File: src/rtl/cp0_intr_unit_if.sv
// cp0_intr_unit_if: MEM-stage pipeline <-> CP0 interrupt unit signal bundle
//  master: pipeline side (drives pc, hwint, a, din, we, exl_clr; reads dout, epc, int_req)
//  slave : CP0 side (the reverse)
interface cp0_intr_unit_if;
   logic [31:0] pc;
   logic [5:0]  hwint;
   logic [4:0]  a;
   logic [31:0] din;
   logic        we;
   logic        exl_clr;
   logic [31:0] dout;
   logic [31:0] epc;
   logic        int_req;
   modport master (output pc, hwint, a, din, we, exl_clr, input dout, epc, int_req);
   modport slave  (input pc, hwint, a, din, we, exl_clr, output dout, epc, int_req);
endinterface

File: src/rtl/cp0_intr_unit.sv
// cp0_intr_unit: MIPS coprocessor-0 interrupt unit (SR, Cause, EPC, PRId, interrupt request)
//  clk, reset : rising-edge clock, synchronous active-high reset
//  bus        : pc/hwint/a/din/we/exl_clr in; dout (mfc0), epc, int_req out
//  CP0_IP_LATCH_EN : when defined, Cause.IP bits are sticky and cleared by mtc0 to Cause
module cp0_intr_unit #(
   parameter logic [31:0] PRID = 32'h0000_2016
) (
   input logic         clk,
   input logic         reset,
   cp0_intr_unit_if.slave bus
);
   typedef enum logic [1:0] {RUN, HANDLER, GUARD} state_t;
   state_t      state, state_n;
   logic [5:0]  im, ip, ip_n;
   logic        exl, ie, take, wr_sr, wr_cause, wr_epc;
   logic [29:0] epc_q;
   // A taken interrupt flushes the MEM-stage instruction, so its mtc0 is suppressed.
   always_comb begin
      take     = |(ip & im) & ie & ~exl & (state == RUN);
      wr_sr    = bus.we & ~take & (bus.a == 5'd12);
      wr_cause = bus.we & ~take & (bus.a == 5'd13);
      wr_epc   = bus.we & ~take & (bus.a == 5'd14);
      state_n  = take                                                            ? HANDLER :
                 (state == RUN) && wr_sr && bus.din[1]                           ? HANDLER :
                 (state == HANDLER) && (bus.exl_clr || (wr_sr && !bus.din[1])) ? GUARD   :
                 (state == GUARD)                                                ? RUN     : state;
   end
`ifdef CP0_IP_LATCH_EN
   // Set beats clear when a device is still asserting while software acknowledges.
   assign ip_n = (wr_cause ? (ip & bus.din[15:10]) : ip) | bus.hwint;
`else
   assign ip_n = bus.hwint;
`endif
   always_ff @(posedge clk)
      state <= reset ? RUN : state_n;
   always_ff @(posedge clk) begin
      if (reset) begin
         im    <= '0;
         exl   <= 1'b0;
         ie    <= 1'b0;
         ip    <= '0;
         epc_q <= '0;
      end else begin
         ip <= ip_n;
         if (take) begin
            epc_q <= bus.pc[31:2];
            exl   <= 1'b1;
         end else begin
            if (wr_sr) begin
               im  <= bus.din[15:10];
               exl <= bus.din[1];
               ie  <= bus.din[0];
            end
            if ((state == HANDLER) && bus.exl_clr) exl <= 1'b0;
            if (wr_epc) epc_q <= bus.din[31:2];
         end
      end
   end
   assign bus.int_req = take;
   assign bus.epc     = {epc_q, 2'b00};
   assign bus.dout    = (bus.a == 5'd12) ? {16'b0, im, 8'b0, exl, ie} :
                        (bus.a == 5'd13) ? {16'b0, ip, 10'b0}         :
                        (bus.a == 5'd14) ? {epc_q, 2'b00}              :
                        (bus.a == 5'd15) ? PRID                        : 32'b0;
endmodule

File: src/flat_wrapper.sv
// flat-port wrapper written by rule: the top's interface ports become plain ports
module cp0_intr_unit_flat 
#(
   parameter logic [31:0] PRID = 32'h0000_2016
)
  (clk, reset, bus_pc, bus_hwint, bus_a, bus_din, bus_we, bus_exl_clr, bus_dout, bus_epc, bus_int_req);
  cp0_intr_unit_if bus_i ();
  input logic clk;
  input logic reset;
  input wire logic [$bits(bus_i.pc)-1:0] bus_pc;
  input wire logic [$bits(bus_i.hwint)-1:0] bus_hwint;
  input wire logic [$bits(bus_i.a)-1:0] bus_a;
  input wire logic [$bits(bus_i.din)-1:0] bus_din;
  input wire logic [$bits(bus_i.we)-1:0] bus_we;
  input wire logic [$bits(bus_i.exl_clr)-1:0] bus_exl_clr;
  output wire logic [$bits(bus_i.dout)-1:0] bus_dout;
  output wire logic [$bits(bus_i.epc)-1:0] bus_epc;
  output wire logic [$bits(bus_i.int_req)-1:0] bus_int_req;
  assign bus_i.pc = bus_pc;
  assign bus_i.hwint = bus_hwint;
  assign bus_i.a = bus_a;
  assign bus_i.din = bus_din;
  assign bus_i.we = bus_we;
  assign bus_i.exl_clr = bus_exl_clr;
  assign bus_dout = bus_i.dout;
  assign bus_epc = bus_i.epc;
  assign bus_int_req = bus_i.int_req;
  cp0_intr_unit #(.PRID(PRID)) u_core (.clk(clk), .reset(reset), .bus(bus_i));
endmodule
File: config.mk
export PLATFORM = asap7
export DESIGN_NAME = cp0_intr_unit_flat
export DESIGN_NICKNAME = d
export VERILOG_FILES = /design/src/rtl/cp0_intr_unit_if.sv /design/src/rtl/cp0_intr_unit.sv /design/src/flat_wrapper.sv
export SDC_FILE = /design/constraint.sdc
export NUM_CORES = 1
export LEC_CHECK = 0
export ABC_CLOCK_PERIOD_IN_PS = 236
export BUFFER_PORTS_ARGS = -buffer_cell BUFx2_ASAP7_75t_R
export CAP_MARGIN = 30
export CORE_MARGIN = 1.5
export CORE_UTILIZATION = 44
export CORNER = TC
export DETAILED_ROUTE_END_ITERATION = 6
export GPL_TIMING_DRIVEN = 0
export PLACE_DENSITY = 0.9
export SYNTH_ARGS = -nofsm -noshare
export SYNTH_HDL_FRONTEND = slang
export SYNTH_SLANG_ARGS = --single-unit
File: constraint.sdc
# times in ps, capacitances in fF
create_clock -name clk -period 236 [get_ports clk]
set_input_delay 47.2 -clock clk [delete_from_list [all_inputs] [get_ports clk]]
set_output_delay 47.2 -clock clk [all_outputs]
set_load 10 [all_outputs]
### Word level (Yosys, flattened, before mapping)

Index checks and enable logic that the tools add are counted.

| storage, ports and cells | value |
|---|---|
| register bits after elaboration | 46 |
| output and inout port bits | 65 |

| cells by class | value |
|---|---|
| eq/ne operators | 6 |
| muxes and demuxes | 13 |
| bitwise operators | 9 |
| reduce and logical (&&, ||, !) cells | 15 |

Operator list:

| operator | count |
|---|---|
| $mux 32 | 3 |
| $mux 30 | 2 |
| $eq 5x4->1 const B | 4 |
| $mux 14 | 1 |
| $and 1x1->1 | 6 |
| $and 6x6->6 | 1 |
| $reduce_or 6->1 | 1 |
| $logic_and 1x1->1 | 5 |
| $mux 1 | 5 |
| $mux 2 | 2 |
| $reduce_bool 2->1 | 2 |
| $reduce_bool 4->1 | 1 |
| $reduce_bool 3->1 | 1 |
| $reduce_or 3->1 | 1 |
| $eq 2x1->1 const B | 1 |
| $eq 2x2->1 const B | 1 |
| $logic_not 2->1 | 1 |
| $not 1->1 | 2 |
| $reduce_and 2->1 | 1 |
| $logic_not 1->1 | 1 |
| $logic_or 1x1->1 | 1 |

### Logic depth before layout (Yosys ltp)

Gate-level depths: netlist of run 1.

| logic depth | value |
|---|---|
| depth in word-level cells | 14 |
| mapped depth | 7 |

### Least setup slack after synthesis of run 1

OpenSTA, ideal clock, no wires.

| timing | value |
|---|---|
| path kind | flip-flop to flip-flop |
| start | reg u_core.im[3] |
| end | reg u_core.ie |
| library setup time | 5.4 ps |
| arrival time | 251.4 ps |
| data required time | 230.6 ps |
| slack | -20.8 ps |
| cell stages (with the launch flop) | 7 |
| path buffers | 0 |
| clock period less this slack | 256.8 ps |
| path through | DFFHQNx1 -> OAI22x1 -> OR3x2 -> NAND2x1 -> INVx1 -> OR3x1 -> AND3x1 |

| between the ends | value |
|---|---|
| cells in the longest elaborated chain, start to end | 9 |

RTL lines:

| item | RTL line | source |
|---|---|---|
| from (decl) | cp0_intr_unit.sv:14 | `logic [5:0] im, ip, ip_n;` |
| from (signal assigned) | cp0_intr_unit.sv:50 | `im <= bus.din[15:10];` |
| $and 6x6->6 (*) | cp0_intr_unit.sv:19 | `take = \|(ip & im) & ie & ~exl & (state == RUN);` |
| $reduce_or 6->1 (*) | cp0_intr_unit.sv:19 |  |
| $and 1x1->1 (*) (3 in series) | cp0_intr_unit.sv:19 |  |
| via bus_int_req | flat_wrapper.sv:18 | `output wire logic [$bits(bus_i.int_req)-1:0] bus_int_req;` |
| $not 1->1 (*) | cp0_intr_unit.sv:20 | `wr_sr = bus.we & ~take & (bus.a == 5'd12);` |
| $and 1x1->1 (2 in series) | cp0_intr_unit.sv:20 |  |
| $reduce_and 2->1 (no line) (*) | - |  |
| to (signal assigned) | cp0_intr_unit.sv:52 | `ie <= bus.din[0];` |
| to (decl) | cp0_intr_unit.sv:15 | `logic exl, ie, take, wr_sr, wr_cause, wr_epc;` |

Mark *: on every way through the listed nets, which the timed path passes. The rest lies on a longest branch.
A chain may end at the register's enable or synchronous reset.

### Worst setup path after layout of run 1

| timing | value |
|---|---|
| start | reg u_core.im[3] |
| end | out bus_dout[13] |

| between the ends | value |
|---|---|
| cells in the longest elaborated chain, start to end | 1 |

RTL lines:

| item | RTL line | source |
|---|---|---|
| $mux 32 | cp0_intr_unit.sv:61 | `assign bus.dout = (bus.a == 5'd12) ? {16'b0, im, 8'b0, exl, ie} :` |
| to (decl) | flat_wrapper.sv:16 | `output wire logic [$bits(bus_i.dout)-1:0] bus_dout;` |

Every way passes these cells.

==> results of run 1 <==
cells in the final DEF (no fill, tap or decap):
master / Yosys / final
NAND2x2: 0 / 6
DFFHQNx1: 46 / 46
NAND2x1: 43 / 37
OR5x1: 2 / 2
BUFx2: 22 / 120
INVx2: 1 / 1
AND5x2: 1 / 1
BUFx6f: 5 / 38
OAI21x1: 1 / 1
INVx4: 0 / 2
TIELOx1: 1 / 2
OA21x2: 2 / 2
AND3x1: 33 / 33
AND2x4: 0 / 10
AND4x2: 1 / 1
OR3x1: 4 / 4
INVx1: 41 / 39
AO21x1: 38 / 38
OAI22x1: 8 / 8
BUFx10: 0 / 1
AOI21x1: 1 / 1
BUFx12f: 0 / 21
AOI22x1: 1 / 1
AO21x2: 1 / 1
OA211x2: 41 / 41
OR3x2: 1 / 1
BUFx3: 0 / 50
AND2x2: 39 / 29
BUFx4f: 0 / 2
kinds of logic (layout without fill, tap and decap cells):
kind of cell,count (synthesis),after routing,synth area share
simple gates,124,124,0.288
compound gates,93,93,0.257
buf+inv,69,274,0.108
flops,46,46,0.346
other cells,1,2,0.00113
area by class of cell:
type / instances / area, sq um
clock buffers: 8 / 0.758
inverters: 42 / 1.94
plain buffers: 27 / 3.59
flip-flops and latches: 46 / 13.4
fillers: 381 / 21.7
multi-input cells: 217 / 22.0
tie cells: 2 / 0.0875
well taps: 68 / 1.98
repair buffers: 197 / 20.3
what timing repair did:
| action | in CTS | in global routing |
|---|---|---|
| endpoints found under the hold margin | 1 | 0 |
| pin swaps | 7 | 9 |
| setup endpoints to repair | 68 | 80 |
| gates resized for setup | 123 | 65 |
| gates cloned | 2 | 8 |
| setup buffers | 23 | 26 |
| hold buffers | 1 | 0 |
path summary, 6_finish.rpt:
path / from / to
setup / recovery: u_core.im[3]$_SDFFE_PP0P_ / bus_dout[13]
hold / removal: bus_hwint[2] / u_core.ip[2]$_SDFF_PP0_
setup reg to reg: u_core.im[3]$_SDFFE_PP0P_ / u_core.epc_q[20]$_SDFFE_PP0P_
hold reg to reg: u_core.epc_q[29]$_SDFFE_PP0P_ / u_core.epc_q[29]$_SDFFE_PP0P_
state kept, by name, indices dropped and copies added (netlist names):
name,flops
u_core.state,2
u_core.ip,6
u_core.epc_q,30
u_core.im,6
u_core.exl,1
u_core.ie,1
metal layers:
metal	GRT usage	share of wire	vias up
M1	-	-	1528
M2	0.185	0.33	2030
M3	0.182	0.47	318
M4	0.0401	0.12	97
M5	0.0482	0.078	0
M6	0	0	0
M7	0	0	-
through the flow:
| stage | power, mW | utilization | hold WS [ps] |
|---|---|---|---|
| floorplan | 0.296 | - | 41.9 |
| global placement | 0.326 | 0.596 | 62.3 |
| detailed placement | 0.327 | 0.596 | 64.1 |
| CTS | 0.449 | 0.686 | 3.48 |
| global route | 0.465 | 0.747 | 1.27 |
| finish | 0.458 | 0.747 | 4.60 |
report_power, final:
part	total [mW]	switching [mW]	internal, mW
Clock	0.126	0.0746	0.0512
Combinational	0.0951	0.0454	0.0497
Sequential	0.237	0.00329	0.233
Total	0.458	0.123	0.334
==> impl_results.md, run 1 <==
- Leakage: 87.9 nW
- Routed WL: between 1000 and 1500 um
- Yosys warning count: 1
- Vias per cell: ~6.5
- CP Buf/Inv Count: 2
- Violations in the final reports: negative setup slack
- Antenna cells: 0
- Placed insts: around 540
- Initial Util: 0.452
- Detailed-route DRC error count: 0
- M2 wire length: between 400 and 500 um
- DR vias: 3973
- Mean post-synth cell area: between 0.1 and 0.15 sq um
- Nets: between 600 and 700
- Clock transition at path regs: about 44 ps
- CTS buffer count: 5
- Sequential share of the synthesized area: 0.346
- Top cells by area, synth: DFFHQNx1 (35%), OA211x2 (12%), NAND2x1 (9.7%), AND2x2 (8.8%), AO21x1 (8.6%)
- Drt initial violations: 71
- Worst min path class: in -> reg
- Dpl ws: -52.2 ps
- Ys flop type: DFFHQNx1
- Crit path depth: 5
- DP Wirelength: between 900 and 1000 um
- Largest fanout on the critical path: 2
- CTS tree: done
- Clock root buffer: BUFx2
- Leading area contributor after synthesis: DFFHQNx1
- Critical Path Source Type: flop
- RSZ-0062 raised after global routing: true
- Die height: around 12 um
- DP Area: between 50 and 60 sq um
- Total gr overflow: 0
- Layout area overhead: 65.3%
- Cell variety after synth: 22
- M3 WL post-DR: 630 um
- Post-route cell area: 64.1 sq um
- FP Rows: 34
- CP endpoint kind: output pin
- Crit path DAT: approximately 250 ps
- CTS HTree Levels: 2
- WP data required: 189 ps
- Proportion of layout cells with a drive suffix above 1: 0.607
- Critical Path, Cell by Cell: BUFx3 -> NAND2x1 -> AO21x1 -> OA211x2 -> BUFx6f
- M4 routed wirelength: 155 um
- Number of global-route vias before repair: about 3700
- Register bit total from synthesis: 46
- Sum of negative setup slack: -1860 ps
- Hold Path Cell Cnt: 2
- R2r worst-path depth: 8
- Flop-to-flop setup slack: -51 ps
- CP delay by family, top: flip-flops
- IO Port Bufs: between 100 and 150
- Fin. Hold Viols: 0
- Antenna viol nets, final: 0
- Final Cycle Share: 1.25
- Setup Viol. Count Final: 60
- Clock latency on the worst-skew pair: between 50 and 60 ps
- Syn Inst Count: 333
- DR WL/cell: ~2.2 um
- Total Die Area: between 150 and 200 sq um
- Most instantiated cells after synthesis: DFFHQNx1 (46), NAND2x1 (43), INVx1 (41), OA211x2 (41), AND2x2 (39)
- Horiz. Die Dim: 12.4 um
- VDD IR max: 3.19 mV
- Status: finished with violations
- Synthesized area: between 30 and 40 sq um
- GRT Resource Usage Total: 0.0927
- IO Pins: 144
- Fin crit period: 296 ps
- Fmax: ~3.4 GHz
- Core footprint: between 80 and 90 sq um
- Clock sinks: between 40 and 50
- Max-Cap Viols: 0
- Final Wtd Congestion: about 0.56
- Wire length of the first global-routing pass: about 1800 um
- Least-Margin Pin Slew: 75.0 ps
- Async S/R FF share, synth: 0
- Yosys top cell area share: 0.346
- Slew Limit Fails: 0
- Worst Skew: 6.83 ps
- Cell with the most instances after synthesis: DFFHQNx1
- CP max stage delay: 72 ps
- Detailed Routing Iterations Pass 1: 4
- Largest net degree at the start of global routing: 14
- CTS Buffer Depth: 2
- Non-Filler Instances: ~610
- Pwr/cell area: slightly above 7000 nW/um^2
- Max stage delay cell, worst path: DFFHQNx1
- Max_slew headroom: 0.765
- Worst setup margin: -60.0 ps
- CP Class: reg -> out
Note: power is estimated with default switching activity, not from simulation.
==> run 2, diff against run 1 <==
--- a/config.mk
+++ b/config.mk
@@ -5,15 +5,15 @@
 export SDC_FILE = /design/constraint.sdc
 export NUM_CORES = 1
 export LEC_CHECK = 0
-export ABC_CLOCK_PERIOD_IN_PS = 236
+export ABC_CLOCK_PERIOD_IN_PS = 373
 export BUFFER_PORTS_ARGS = -buffer_cell BUFx2_ASAP7_75t_R
 export CAP_MARGIN = 30
 export CORE_MARGIN = 1.5
-export CORE_UTILIZATION = 44
+export CORE_UTILIZATION = 52
 export CORNER = TC
 export DETAILED_ROUTE_END_ITERATION = 6
 export GPL_TIMING_DRIVEN = 0
-export PLACE_DENSITY = 0.9
+export PLACE_DENSITY = 0.95
 export SYNTH_ARGS = -nofsm -noshare
 export SYNTH_HDL_FRONTEND = slang
 export SYNTH_SLANG_ARGS = --single-unit
==> constraint.sdc (replaced) <==
# times in ps, capacitances in fF
create_clock -name clk -period 373 [get_ports clk]
set_input_delay 74.6 -clock clk [delete_from_list [all_inputs] [get_ports clk]]
set_output_delay 74.6 -clock clk [all_outputs]
set_load 10 [all_outputs]
==> impl_results.md, run 2 (synthesis results as in run 1) <==
- Fin crit period: between 300 and 400 ps
- CTS HTree Levels: 2
- Final Wtd Congestion: 0.572
- Least-Margin Pin Slew: about 74 ps
- CP Buf/Inv Count: 2
- Routed WL: ~1100 um
- IO Pins: 144
- CTS tree: done
- Clock latency on the worst-skew pair: 55 ps
- Most flop-heavy register: u_core.epc_q
- Post-route cell area: approximately 52 sq um
- CP Class: reg -> out
- Core footprint: around 72 sq um
- Drt initial violations: between 60 and 70
- Fmax: between 2 and 3 GHz
- CP delay by family, top: simple AND/OR/NAND/NOR gates
- DR vias: ~3500
- WP data required: 298 ps
- Total Die Area: about 140 sq um
- Status: complete, no violations
- Slew Limit Fails: 0
- Layout area overhead: 32.9%
- CTS Buffer Depth: 2
- Vias per cell: about 6.5
- Number of global-route vias before repair: around 3500
- Worst setup margin: between 10 and 15 ps
- DP Wirelength: slightly below 900 um
- Final core occ: 0.717
- Worst min path class: in -> reg
- Horiz. Die Dim: 11.6 um
- Proportion of layout cells with a drive suffix above 1: 0.542
- Number of flip-flops in the largest register: 30
- Max-Cap Viols: 0
- Largest net degree at the start of global routing: 14
- Critical Path, Cell by Cell: OAI22x1 -> OR3x2 -> NAND2x1 -> INVx1 -> BUFx2
- Worst Skew: between 6 and 7 ps
- Crit path DAT: between 200 and 300 ps
- Detailed-route DRC error count: 0
- Detailed Routing Iterations Pass 1: 3
- Design Power: roughly 0.28 mW
- Nets: ~560
- Fillers: roughly 430
- IO Port Bufs: around 140
- Placed insts: approximately 540
- RSZ-0062 raised after global routing: false
- DR WL/cell: 1.95 um
- Post_cts resized: 0
- Non-Filler Instances: approximately 540
- Sum of negative setup slack: 0 ps
- Antenna viol nets, final: 0
- Post CTS Setup Buffer Count: 0
- Hold slack: ~28 ps
- Final Cycle Share: 0.962
- Storage cell area: 13.4 sq um
- Total gr overflow: 0
- FP Rows: 31
- Initial Util: 0.539
- Clock transition at path regs: approximately 38 ps
- CP max stage delay: around 71 ps
- Largest fanout on the critical path: 6
- Fin. Hold Viols: 0
- Critical Path Source Type: flop
- Wire length of the first global-routing pass: around 1700 um
- Setup Viol. Count Final: 0
- Biggest regs: u_core.epc_q: 30 flops, u_core.im: 6 flops, u_core.ip: 6 flops
- Antenna cells: 0
- Leakage: about 53 nW
- Multi-input gate area: 21.1 sq um
- Die height: 11.6 um
- CTS Hold Bufs: 0
- Clock root buffer: BUFx2
- VDD IR max: between 2 and 2.5 mV
- GRT Resource Usage Total: 0.0934
- Max_slew headroom: 0.768
- Max stage delay cell, worst path: DFFHQNx1
- Dpl ws: about 29 ps
- Clock sinks: 46
- DP Area: a little over 50 sq um
- Pwr/cell area: between 5000 and 6000 nW/um^2
- CP endpoint kind: output pin
- Most common cell after layout, fill and taps aside: BUFx2
- CTS buffer count: 5
- Most frequent cells in the layout: BUFx2 (166), DFFHQNx1 (46), NAND2x1 (43)
-- run 2: changes by cell type in the layout (fill, tap and decap cells not counted), moves of 6 or more --
cell	previous run	this run
NAND2x2	6	0
BUFx12f	21	0
BUFx3	50	0
NAND2x1	37	43
AND2x4	10	0
BUFx6f	38	5
BUFx2	120	166
AND2x2	29	39
-- run 2: worst paths after layout --
check	startpoint	to	slack, ps	depth (start not counted)
setup / recovery	u_core.im[3]$_SDFFE_PP0P_	bus_int_req	14	5
hold / removal	reset	u_core.state[0]$_SDFFE_PP0P_	28	2
setup reg to reg	u_core.im[3]$_SDFFE_PP0P_	u_core.epc_q[12]$_SDFFE_PP0P_	99	6
hold reg to reg	u_core.ie$_SDFFE_PP0P_	u_core.ie$_SDFFE_PP0P_	67	2
-- run 2: layer usage --
layer  wire length, um  vias up  share of wire  global-route usage
M3                 467      266           0.44               0.178
M4                 132       88           0.12              0.0435
M5                 109        0           0.10              0.0543
M6                   0        0              0                   0
M2                 350     1764           0.33               0.183
M1                   -     1411              -                   -
M7                   0        -              0                   0
-- run 2: power breakdown --
group / leakage [nW] / internal [mW] / switching, mW
clock network: 0.955 / 0.0362 / 0.0439
logic: 42.0 / 0.0246 / 0.0259
registers: 10.1 / 0.148 / 0.00222
total: 53.1 / 0.208 / 0.0720
-- run 2: area by class of cell --
cell class                      instances  share of cell area
Multi-Input combinational cell        217               0.410
Sequential cell                        46               0.260
Timing Repair Buffer                  139               0.197
Buffer                                 27              0.0453
Inverter                               42              0.0359
Tap cell                               62              0.0351
Clock buffer                            7              0.0150
Tie cell                                2             0.00170
-- run 2: worst register-to-register path, delay by kind of cell, from the launching register on --
kind	cells	stage delay (ps)
flip-flops	1	71
buffers and inverters	1	41
AND/OR/NAND/NOR	2	77
AO/OA/AOI/OAI	3	74
==> run 3, diff against run 2 <==
--- a/config.mk
+++ b/config.mk
@@ -5,15 +5,15 @@
 export SDC_FILE = /design/constraint.sdc
 export NUM_CORES = 1
 export LEC_CHECK = 0
-export ABC_CLOCK_PERIOD_IN_PS = 373
+export ABC_CLOCK_PERIOD_IN_PS = 350
 export BUFFER_PORTS_ARGS = -buffer_cell BUFx2_ASAP7_75t_R
 export CAP_MARGIN = 30
 export CORE_MARGIN = 1.5
-export CORE_UTILIZATION = 52
+export CORE_UTILIZATION = 48
 export CORNER = TC
 export DETAILED_ROUTE_END_ITERATION = 6
 export GPL_TIMING_DRIVEN = 0
-export PLACE_DENSITY = 0.95
+export PLACE_DENSITY = 0.93
 export SYNTH_ARGS = -nofsm -noshare
 export SYNTH_HDL_FRONTEND = slang
 export SYNTH_SLANG_ARGS = --single-unit
==> constraint.sdc (replaced) <==
# times in ps, capacitances in fF
create_clock -name clk -period 350 [get_ports clk]
set_input_delay 70 -clock clk [delete_from_list [all_inputs] [get_ports clk]]
set_output_delay 70 -clock clk [all_outputs]
set_load 10 [all_outputs]
==> impl_results.md, run 3 (synthesis results as in run 1) <==
- Critical Path, Cell by Cell: OAI22x1 -> OR3x2 -> NAND2x2 -> INVx1 -> BUFx3
- Horiz. Die Dim: approximately 12 um
- Drt initial violations: 63
- FP Rows: 32
- Detailed-route DRC error count: 0
- Sw Pwr: 0.0785 mW
- CP Buf/Inv Count: 2
- VDD IR max: between 1.5 and 2 mV
- Antenna viol nets, final: 0
- Flop pwr share: 0.538
- Most frequent cells in the layout: BUFx2 (166), DFFHQNx1 (46), NAND2x1 (42)
- Biggest regs: u_core.epc_q: 30 flops, u_core.im: 6 flops, u_core.ip: 6 flops
- Routed WL: ~1100 um
- FF-to-FF End: u_core.epc_q[21]$_SDFFE_PP0P_
- CP max stage delay: around 67 ps
- IO Pins: approximately 140
- FF-to-FF Start: u_core.im[1]$_SDFFE_PP0P_
- Max_slew headroom: 0.776
- Pwr/cell area: about 5700 nW/um^2
- Most flop-heavy register: u_core.epc_q
- WP data required: roughly 280 ps
- Final core occ: 0.675
- Number of flip-flops in the largest register: 30
- Crit path depth: 5
- DR vias: ~3600
- Critical Path End: bus_int_req
- Clk pwr share: 0.278
- Final Cycle Share: 0.963
- Total gr overflow: 0
- Critical Path Source Type: flop
- Fin crit period: 337 ps
- Proportion of layout cells with a drive suffix above 1: 0.551
- Clock sinks: 46
- Largest net degree at the start of global routing: 14
- CTS tree: done
- Clock transition at path regs: 39 ps
- Design Power: around 0.3 mW
- Nets: roughly 570
- Fin. Hold Viols: 0
- CP delay by family, top: simple AND/OR/NAND/NOR gates
- Sum of negative setup slack: 0 ps
- Least-Margin Pin Slew: between 70 and 80 ps
- Max stage delay cell, worst path: DFFHQNx1
- Layout area overhead: 34.8%
- Fillers: around 430
- Fmax: approximately 3 GHz
- Detailed Routing Iterations Pass 1: 2
- DR WL/cell: approximately 2 um
- Total Die Area: 144 sq um
- Leakage: approximately 55 nW
- Number of global-route vias before repair: about 3500
- Die height: 12.0 um
- Wire length of the first global-routing pass: around 1800 um
- IO Port Bufs: approximately 140
- Clock root buffer: BUFx2
- CTS HTree Levels: 2
- Internal: between 0.2 and 0.25 mW
- Flop-to-flop setup slack: 90 ps
- Most common cell after layout, fill and taps aside: BUFx2
- R2r worst-path depth: 5
- CP Class: reg -> out
- Antenna cells: 0
- Clock latency on the worst-skew pair: between 50 and 60 ps
- Slew Limit Fails: 0
- Sw Ratio: 0.264
- Setup Viol. Count Final: 0
- Core footprint: between 70 and 80 sq um
- Worst Skew: around 6.8 ps
- CTS buffer count: 5
- Final Wtd Congestion: approximately 0.58
- Largest fanout on the critical path: 6
- RSZ-0062 raised after global routing: false
- Crit path DAT: ~270 ps
- Critical path startpoint: u_core.im[1]$_SDFFE_PP0P_
- Status: complete, no violations
- Max-Cap Viols: 0
- Hold Path Cell Cnt: 2
- Initial Util: 0.500
- Comb pwr share: 0.184
- DP Wirelength: 901 um
- CTS Buffer Depth: 2
- Vias per cell: 6.54
- CP endpoint kind: output pin
- GRT Resource Usage Total: 0.0912
- Worst min path class: in -> reg
==> run 3: routing by layer <==
layer,up-vias,global-route usage,routed length [um]
M7,-,0,0
M6,0,0,0
M5,0,0.0458,87
M4,88,0.0386,131
M3,287,0.179,495
M2,1808,0.182,374
M1,1426,-,-
==> run 3: through the flow <==
stage | setup slack (ps) | hold WS, ps | area, sq um | instances
floorplan | 75.8 | 64.7 | 38.8 | 334
global placement | 18.9 | 68.8 | 50.8 | 537
detailed placement | 15.3 | 68.3 | 50.8 | 537
CTS | 0.312 | 20.3 | 52.1 | 551
global route | 8.32 | 18.5 | 52.2 | 552
finish | 12.9 | 22.4 | 52.2 | 552
==> run 3: worst min path at each step <==
stage,start,end
after floorplan,reset,u_core.state[0]$_SDFFE_PP0P_
after global placement,u_core.ie$_SDFFE_PP0P_,u_core.ie$_SDFFE_PP0P_
after detailed placement,u_core.ie$_SDFFE_PP0P_,u_core.ie$_SDFFE_PP0P_
after CTS,reset,u_core.state[0]$_SDFFE_PP0P_
after global routing,reset,u_core.state[0]$_SDFFE_PP0P_
final,reset,u_core.state[0]$_SDFFE_PP0P_
==> run 3: final cells by class <==
class	instances	area, sq um	area share
Tap cell	64	1.87	0.0357
Buffer	27	2.33	0.0447
Tie cell	2	0.0875	0.00167
Timing Repair Buffer	146	10.8	0.206
Inverter	42	1.85	0.0354
Multi-Input combinational cell	217	21.2	0.405
Sequential cell	46	13.4	0.257
Clock buffer	8	0.758	0.0145
==> run 3: power by group through the flow <==
stage / clock, mW / combinational [mW] / sequential (mW)
2_1_floorplan: 0 / 0.0327 / 0.167
5_1_grt: 0.0864 / 0.0571 / 0.160
3_3_place_gp: 0 / 0.0531 / 0.167
3_5_place_dp: 0 / 0.0538 / 0.167
4_1_cts: 0.0823 / 0.0545 / 0.160
6_report: 0.0826 / 0.0547 / 0.160
==> run 3: repair_timing <==
action / 4_1_cts / 5_1_grt
hold buffers: 0 / 0
endpoints found under the setup margin: 1 / 1
setup buffers: 6 / 1
gates resized for setup: 0 / 2
